`src/rtl/poker_pkg.sv`:
```
// Card, command and FSM state types shared by the dealer and its shuffle source.
package poker_pkg;

  typedef struct packed {
    logic [1:0] suit;
    logic [3:0] rank;
  } card_t;

  typedef enum logic [1:0] {CMD_STAND, CMD_FOLD, CMD_DRAW, CMD_RSVD} cmd_e;

  typedef enum logic [2:0] {
    S_IDLE, S_START, S_PICK, S_PRESENT, S_GAP, S_WAIT_CMD, S_ACK_WAIT, S_OVER
  } state_e;

  localparam logic [5:0] DECK_SIZE = 6'd52;
  localparam logic [3:0] RANK_MIN  = 4'd1;
  localparam logic [3:0] RANK_MAX  = 4'd13;
  localparam logic [1:0] SUIT_MAX  = 2'd3;

  function automatic logic card_is_valid(input card_t c);
    return (c.rank >= RANK_MIN) && (c.rank <= RANK_MAX);
  endfunction

endpackage

```
`src/rtl/card_lfsr.sv`:
```
// Shuffle source: 6-bit maximal LFSR (x^6+x^5+1). value/valid describe the code the
// next step lands on, so a PICK cycle that steps onto a valid card can present it directly.
module card_lfsr import poker_pkg::*; (
  input  logic       clk,
  input  logic       step,
  input  logic       load,
  input  logic [5:0] seed,
  output card_t      value,
  output logic       valid
);

  logic [5:0] r;
  logic [5:0] nxt;

  assign nxt   = {r[4:0], r[5] ^ r[4]};
  assign value = card_t'(nxt);
  assign valid = card_is_valid(value);

  always_ff @(posedge clk) begin
    if (load)      r <= seed;
    else if (step) r <= nxt;
  end

endmodule

```
`src/rtl/dealer_card_server.sv`:
```
// Dealer side of the card-return interface: starts rounds, deals cards from the LFSR
// deck, serves STAND/FOLD/DRAW commands with a delayed ack, and ends rounds.
module dealer_card_server import poker_pkg::*; #(
  parameter int         CARDS_PER_HAND = 5,
  parameter int         CARD_GAP       = 2,
  parameter int         ACK_LAT        = 1,
  parameter logic [5:0] SEED           = 6'h2D
) (
  input  logic       clk,
  input  logic       rst,
  input  logic       game_start,
  output logic       tbl_game_start,
  output logic [7:0] cr_rdata,
  input  logic       cmd_valid,
  input  logic [1:0] cmd_code,
  input  logic [2:0] cmd_arg,
  output logic       cr_ack,
  output logic       tbl_game_over,
  output logic       deck_empty,
  output logic       cmd_err,
  output logic [2:0] state
);

  localparam logic [7:0] GAP_INIT = 8'(CARD_GAP - 1);
  localparam logic [7:0] ACK_INIT = 8'(ACK_LAT - 1);
  localparam logic [2:0] HAND     = 3'(CARDS_PER_HAND);

  state_e     st;
  logic [5:0] dealt_cnt;
  logic [2:0] remaining;
  logic [2:0] arg_q;
  logic [7:0] gap_cnt;
  logic [7:0] ack_cnt;
  cmd_e       cmd_q;
  card_t      pick;
  logic       pick_ok;
  logic       pulse_nxt;

  card_lfsr u_lfsr (
    .clk   (clk),
    .step  (st == S_PICK),
    .load  (rst),
    .seed  (SEED),
    .value (pick),
    .valid (pick_ok)
  );

  assign state = st;

  // A stray command yields its error pulse to any protocol pulse due in the same cycle.
  always_comb begin
    pulse_nxt = 1'b0;
    case (st)
      S_IDLE:     pulse_nxt = game_start;
      S_ACK_WAIT: pulse_nxt = (ack_cnt == 8'd1) || ((ack_cnt == 8'd0) && (cmd_q != CMD_DRAW));
      default:    pulse_nxt = 1'b0;
    endcase
  end

  always_ff @(posedge clk) begin
    if (rst) begin
      st             <= S_IDLE;
      tbl_game_start <= 1'b0;
      tbl_game_over  <= 1'b0;
      cr_ack         <= 1'b0;
      cmd_err        <= 1'b0;
      cr_rdata       <= 8'h00;
      deck_empty     <= 1'b0;
      dealt_cnt      <= 6'd0;
      remaining      <= 3'd0;
      arg_q          <= 3'd0;
      gap_cnt        <= 8'd0;
      ack_cnt        <= 8'd0;
      cmd_q          <= CMD_STAND;
    end else begin
      tbl_game_start <= 1'b0;
      tbl_game_over  <= 1'b0;
      cr_ack         <= 1'b0;
      cmd_err        <= 1'b0;
      cr_rdata       <= 8'h00;
      if (cmd_valid && (st != S_WAIT_CMD) && !pulse_nxt) cmd_err <= 1'b1;

      case (st)
        S_IDLE: if (game_start) begin
          st             <= S_START;
          tbl_game_start <= 1'b1;
          dealt_cnt      <= 6'd0;
          deck_empty     <= 1'b0;
          remaining      <= HAND;
        end
        S_START: begin
          st      <= S_GAP;
          gap_cnt <= GAP_INIT;
        end
        S_PICK: if (pick_ok) begin
          st        <= S_PRESENT;
          cr_rdata  <= {2'b00, pick};
          dealt_cnt <= dealt_cnt + 6'd1;
          remaining <= remaining - 3'd1;
        end
        S_PRESENT: begin
          st      <= S_GAP;
          gap_cnt <= GAP_INIT;
        end
        S_GAP: begin
          if (gap_cnt != 8'd0) gap_cnt <= gap_cnt - 8'd1;
          else if (remaining == 3'd0) st <= S_WAIT_CMD;
          else if (dealt_cnt == DECK_SIZE) begin
            deck_empty <= 1'b1;
            remaining  <= 3'd0;
            st         <= S_WAIT_CMD;
          end else st <= S_PICK;
        end
        S_WAIT_CMD: if (cmd_valid) begin
          if (cmd_code == CMD_RSVD) cmd_err <= 1'b1;
          else begin
            cmd_q   <= cmd_e'(cmd_code);
            arg_q   <= cmd_arg;
            ack_cnt <= ACK_INIT;
            cr_ack  <= (ACK_LAT == 1);
            st      <= S_ACK_WAIT;
          end
        end
        S_ACK_WAIT: begin
          // ack is high during the last ACK_WAIT cycle; dispatch happens on that cycle
          if (ack_cnt != 8'd0) begin
            ack_cnt <= ack_cnt - 8'd1;
            cr_ack  <= (ack_cnt == 8'd1);
          end else if (cmd_q == CMD_DRAW) begin
            if (arg_q == 3'd0) st <= S_WAIT_CMD;
            else begin
              remaining <= arg_q;
              gap_cnt   <= GAP_INIT;
              st        <= S_GAP;
            end
          end else begin
            tbl_game_over <= 1'b1;
            st            <= S_OVER;
          end
        end
        S_OVER:  st <= S_IDLE;
        default: st <= S_IDLE;
      endcase
    end
  end

endmodule

```
`config.mk`:
```
export PLATFORM = ihp-sg13g2
export DESIGN_NAME = dealer_card_server
export DESIGN_NICKNAME = d
export VERILOG_FILES = /design/src/rtl/poker_pkg.sv /design/src/rtl/card_lfsr.sv /design/src/rtl/dealer_card_server.sv
export SDC_FILE = /design/constraint.sdc
export NUM_CORES = 1
export LEC_CHECK = 0
export CAP_MARGIN = 10
export CORE_MARGIN = 25
export CORE_UTILIZATION = 40
export CTS_CLUSTER_SIZE = 8
export DETAILED_ROUTE_END_ITERATION = 16
export DONT_BUFFER_PORTS = 1
export SETUP_SLACK_MARGIN = 0.4
export SYNTH_ARGS = -nofsm -noshare
export SYNTH_HDL_FRONTEND = slang
export SYNTH_HIERARCHICAL = 1
export SYNTH_SLANG_ARGS = --single-unit
```
`constraint.sdc`:
```
create_clock -name clk -period 1.9 [get_ports clk]
set_clock_uncertainty 0.2 [all_clocks]
set_input_delay 0.095 -clock clk [delete_from_list [all_inputs] [get_ports clk]]
set_output_delay 0.095 -clock clk [all_outputs]
set_load 0.1 [all_outputs]
```
After elaboration in Yosys (flattened, before gate mapping)
Index checks and enable logic that the tools add are counted.
{"block": "word_totals", "elab_cells": 129, "output_inout_bits": 16, "in_bits": 9, "regBits": 52}
{"block": "op_classes", "n_reduce_logical": 29, "eq_ne": 25, "addsub": 4, "n_mux": 48, "bitwise": 6, "magnitude_cmp": 2}
{"cell": "$mux W8", "count": 7}
{"cell": "$mux W3", "count": 17}
{"cell": "$ne A2 B2 Y1 const B", "count": 13}
{"cell": "$pmux W8 S3", "count": 1}
{"cell": "$pmux W3 S7", "count": 1}
{"cell": "$pmux W8 S2", "count": 1}
{"cell": "$reduce_bool A8 Y1", "count": 2}
{"cell": "$sub A8 B1 Y8 const B", "count": 2}
{"cell": "$mux W1", "count": 14}
{"cell": "$eq A3 B3 Y1 const B", "count": 4}
{"cell": "$mux W6", "count": 2}
{"cell": "$pmux W3 S4", "count": 1}
{"cell": "$pmux W6 S2", "count": 1}
{"cell": "$reduce_and A5 Y1", "count": 2}
{"cell": "$logic_not A3 Y1", "count": 3}
{"cell": "$reduce_and A9 Y1", "count": 1}
{"cell": "$eq A8 B1 Y1 const B", "count": 1}
{"cell": "$logic_not A8 Y1", "count": 1}
{"cell": "$add A6 B1 Y6 const B", "count": 1}
{"cell": "$eq A3 B2 Y1 const B", "count": 2}
{"cell": "$eq A6 B6 Y1 const B", "count": 1}
{"cell": "$pmux W1 S2", "count": 3}
{"cell": "$reduce_and A3 Y1", "count": 2}
{"cell": "$reduce_and A6 Y1", "count": 1}
{"cell": "other kinds (17)", "count": 30}

Logic depth before layout (Yosys ltp)
{"block": "depth", "word_depth": 10, "ltp_mapped": 8, "mapped_depth_nobuf": 7}

Modules after synthesis
Netlist, hierarchy kept.
{"module": "dealer_card_server", "area_each_um2": 4519.5, "cells_per_inst": 297, "seq_area_each_um2": 2155.5, "instances": 1}
{"module": "card_lfsr", "area_each_um2": 615.0, "cells_per_inst": 42, "seq_area_each_um2": 293.9, "instances": 1}

Least setup slack after synthesis
OpenSTA, ideal clock, no wires.
{"block": "synth_timing", "kind": "reg-to-reg", "startpoint": "register st[1] (netlist: state[1])", "endpoint": "register ack_cnt[4]", "required_time_ns": 1.578, "synth_period_minus_slack_ns": 1.682, "path_slack_ns": 0.218, "arrival_time_ns": 1.360, "path_stages_with_launch": 8, "path_buffers": 2, "setup_time_ns": 0.122, "path_cell_list": "dfrbpq_1 buf_2 inv_1 nand4_1 a21o_1 buf_1 nor4_1 mux2_1"}
{"block": "synth_via", "elab_chain_len": 3, "word_cells_on_any_way": 8, "classes_between": "eq/ne (5); mux (1); reduce/logical (2)"}
{"item": "from (decl)", "line": "dealer_card_server.sv:28", "text": "state_e st;"}
{"item": "from (signal assigned)", "line": "dealer_card_server.sv:62", "text": "st <= S_IDLE;"}
{"item": "from (signal assigned)", "line": "dealer_card_server.sv:85", "text": "st <= S_START;"}
{"item": "from (signal assigned)", "line": "dealer_card_server.sv:92", "text": "st <= S_GAP;"}
{"item": "$eq A3 B3 Y1", "line": "dealer_card_server.sv:83", "text": "case (st)"}
{"item": "$ne A2 B2 Y1 (no line) / $reduce_bool A2 Y1 (equally long branches)"}
{"item": "$reduce_and A4 Y1 (no line)"}
{"item": "to (signal assigned)", "line": "dealer_card_server.sv:127", "text": "ack_cnt <= ack_cnt - 8'd1;"}
{"item": "to (decl)", "line": "dealer_card_server.sv:33", "text": "logic [7:0] ack_cnt;"}
Parallel ways exist; a longest one is shown, timed or not.
A chain may end at the register's enable or synchronous reset.

Worst setup path in the final report
{"block": "layout_timing", "startpoint": "register u_lfsr.r[4]", "endpoint": "register remaining[2]"}
{"block": "layout_via", "elab_chain_len": 5, "word_cells_on_any_way": 6, "classes_between": "order compare (2); eq/ne (1); bitwise (1); reduce/logical (2)"}
{"item": "from (decl)", "line": "card_lfsr.sv:12", "text": "logic [5:0] r;"}
{"item": "from (signal assigned)", "line": "card_lfsr.sv:21", "text": "else if (step) r <= nxt;"}
{"item": "$xor A1 B1 Y1 *", "line": "card_lfsr.sv:15", "text": "assign nxt = {r[4:0], r[5] ^ r[4]};"}
{"item": "$ge A4 B1 Y1 / $le A4 B4 Y1 (equally long branches)", "line": "poker_pkg.sv:21", "text": "return (c.rank >= RANK_MIN) && (c.rank <= RANK_MAX);"}
{"item": "$logic_and A1 B1 Y1 *", "line": "poker_pkg.sv:21"}
{"item": "net pick_ok", "line": "dealer_card_server.sv:36", "text": "logic pick_ok;"}
{"item": "$ne A2 B2 Y1 (no line) *"}
{"item": "$reduce_and A9 Y1 (no line) *"}
{"item": "to (signal assigned)", "line": "dealer_card_server.sv:99", "text": "remaining <= remaining - 3'd1;"}
{"item": "to (signal assigned)", "line": "dealer_card_server.sv:132", "text": "remaining <= arg_q;"}
{"item": "to (decl)", "line": "dealer_card_server.sv:30", "text": "logic [2:0] remaining;"}
The timed path passes the listed nets; every way through them passes the cells marked *.

==> summary.md <==
| Metric | Value |
|---|---|
| Nets | `428` |
| Clk Latency, worst-skew pair | `0.24 ns` |
| Worst EP required | `1.82 ns` |
| Post-synthesis mux area share | `3.534%` |
| Critical path class | `reg2reg` |
| TritonCTS clock tree | `done` |
| Post-synthesis xor/xnor area fraction | `0.8481%` |
| Synth top area cells | `dfrbpq_1, a21oi_1, nand2_1, o21ai_1, nor2_1` |
| Unrepaired setup endpoints after global routing | `true` |
| Layout filler cell count | `758` |
| PortBufs | `0` |
| Share of cells above drive strength 1 | `8.747%` |
| Mapped Area | `5135 sq um` |
| Drt drc | `0` |
| Simple-gate portion of the synthesized area | `27.42%` |
| Crit. End Element | `register` |
| Area Growth Syn to Fin | `15.87%` |
| Num ports | `25` |
| Critical R2R Capture | `remaining[2]$_SDFFE_PP0P_` |
| CTS clock-pin slew for the worst setup and hold paths | `0.05 ns` |
| Initial antenna violation count | `0` |
| Worst r2r path cells | `7` |
| Vias in the first global route | `2378` |
| Hold crit path type | `in2reg` |
| Top post-synthesis cells by count | `dfrbpq_1, nand2_1, a21oi_1` |
| Worst-margin pin slew | `0.4549 ns` |
| First drt pass iteration count | `4` |
| Min-Delay Path Depth | `1` |
| Crit path time final | `1.489 ns` |
| Maximum VDD drop | `8.749 mV` |
| Top FF cell, synth | `dfrbpq_1` |
| Violated checks | `hold timing` |
| Gr usage total | `4.789%` |
| Sink Count | `50` |
| Via/cell ratio | `5.702` |
| Hold_ws | `-0.2910 ns` |
| RePlAce Congestion | `0.4980` |
| FF-to-FF setup slack | `0.41 ns` |
| Syn Area/Cell | `15.15 sq um` |
| CP max FO | `3` |
| Synth cell types | `34` |
| Fin util | `48.11%` |
| Hold endpoint | `cmd_q[0]$_SDFFE_PP0P_` |
| YS warnings | `4` |
| Synth Instances | `339` |
| Initial core utilization | `41.53%` |
| Critical Path AT | `1.41 ns` |
| Post-route clock period utilization | `78.37%` |
| Slew margin rel. | `81.86%` |
| Routed wire length | `9109 um` |
| Hold_buf cts | `10` |
| Top cell type's share of synthesized area | `47.71%` |
| TritonCTS buffer count | `9` |
| CP Launch Type | `register` |
| RR Startpoint | `u_lfsr/r[4]$_DFFE_PP_` |
| DR WL/cell | `21.53 um` |
| Root Driver | `buf_4` |
| Largest net degree at the start of global routing | `45` |
| Tap cells | `0` |
| PD cells | `515.4 nW/um^2` |
| Die Span X | `163.3 um` |
| Core footprint | `12370 sq um` |
| Max Slew Vio Count | `0` |
| Clock Path Buffers | `2` |
| Yosys reg bits | `50` |
| First-pass GRT wire length | `14510 um` |
| Final hold vios | `45` |
| Main combinational cell family by area after synthesis | `simple AND/OR/NAND/NOR gates` |
| Vias after detailed routing | `2412` |
| Count leader, synth | `dfrbpq_1` |
| DP Wirelength | `6532 um` |
| Multi-input gate area | `2437 sq um` |
| Wire length on Metal2 | `4938 um` |
| Overflow after GRT | `0` |
| DRT iter0 DRCs | `117` |
| Antenna diode count | `0` |
| Hold path start | `rst` |
| Routed Metal4 length | `320 um` |
| Die span in y | `163.3 um` |
| Seq/Total Area, Yosys | `47.71%` |
| Max Clock Freq | `0.6715 GHz` |
| Metal3 wire len | `3850 um` |
| Register area | `2462 sq um` |
| Compound-Gate Fraction of Synth Area | `14.55%` |
| Row cnt | `29` |
| Final setup TNS | `0 ns` |
| Max-fanout violation count | `0` |
| ANT nets after route | `0` |
| H-Tree Level Count | `3` |
| Status | `complete, but fails checks` |
| Max cap viols | `0` |
| Dominant cell type by area after synthesis | `dfrbpq_1` |
| Die area | `26670 sq um` |
| Count of final setup violators | `0` |
| Leakage | `418.0 nW` |
[per-stage QoR]
step                      power [mW]  area (sq um)  cells  setup WS, ns
after floorplan                2.418          5554    394        0.3849
after global placement         2.527          5434    383        0.2880
after detailed placement       2.540          5434    383        0.2490
after CTS                      2.999          5797    411        0.4071
after global routing           3.233          5949    423        0.3717
final                          3.066          5949    423        0.4109
[per-layer routing]
metal	global-route usage [%]	vias up	share of wire, %
Metal1	-	1305	-
Metal2	11.99	1047	54
Metal3	7.593	60	42
Metal4	0.06841	0	3.5
Metal5	0	-	0
[logic make-up after synthesis]
kind of cell    after synthesis
simple gates                157
compound gates               76
flops                        50
buf+inv                      40
mux                          10
xor+xnor                      3
other cells                   3
[cell usage in the layout, fill, tap and decap left out, drive strengths merged]
cell type	n
nor3	8
or3	9
nor2b	12
and3	1
o21ai	27
tiehi	54
tielo	4
nand3b	1
or4	4
xnor2	2
xor2	1
inv	24
nor2	30
a22oi	6
nor4	6
dfrbpq	50
nand2b	10
dlygate4sd3	10
a21oi	33
or2	7
a221oi	6
buf	35
a21o	4
and4	1
and2	15
nand4	6
mux2	10
nand3	11
nand2	36
[worst max-delay path, cell delays in order (launching register included)]
cell and delay, ns:
dfrbpq_2 0.20, xnor2_1 0.11, a22oi_1 0.13, mux2_2 0.16, nor3_2 0.05, a21o_1 0.12
or4_1 0.26, mux2_1 0.16
[worst max-delay path by stage]
stage | start | to | slack [ns] | cells after the start
floorplan | state[1]$_SDFFE_PP0P_ | ack_cnt[4]$_SDFFE_PP0P_ | 0.38 | 7
global placement | u_lfsr/r[4]$_DFFE_PP_ | remaining[0]$_SDFFE_PP0P_ | 0.29 | 7
detailed placement | u_lfsr/r[4]$_DFFE_PP_ | remaining[1]$_SDFFE_PP0P_ | 0.25 | 7
CTS | state[0]$_SDFFE_PP0P_ | remaining[1]$_SDFFE_PP0P_ | 0.41 | 6
global route | u_lfsr/r[4]$_DFFE_PP_ | remaining[2]$_SDFFE_PP0P_ | 0.37 | 7
finish | u_lfsr/r[4]$_DFFE_PP_ | remaining[2]$_SDFFE_PP0P_ | 0.41 | 7
[power breakdown]
part           internal [mW]  switching, mW  total (mW)
registers               1.58          0.127        1.71
logic                  0.378          0.560       0.938
clock network          0.184          0.234       0.419
[layout make-up]
class | instances | share of cell area (%)
Timing Repair Buffer | 36 | 6.130
Clock inverter | 6 | 0.5489
Sequential cell | 50 | 41.38
Clock buffer | 9 | 2.196
Tie cell | 58 | 7.075
Inverter | 18 | 1.708
Multi-Input combinational cell | 246 | 40.96
[registers in the layout (all words and copies together) (netlist names)]
name / count
cr_ack: 1
cmd_err: 1
cr_rdata: 6
tbl_game_start: 1
deck_empty: 1
u_lfsr/r: 6
arg_q: 3
dealt_cnt: 6
remaining: 3
cmd_q: 2
gap_cnt: 8
ack_cnt: 8
state: 3
tbl_game_over: 1
[timing repair]
action,4_1_cts,5_1_grt
gates resized for setup,4,18
pin swaps,3,8
setup buffers,3,12
hold endpoints to repair,49,44
endpoints found under the setup margin,7,25
(Power assumes the default switching activity.)
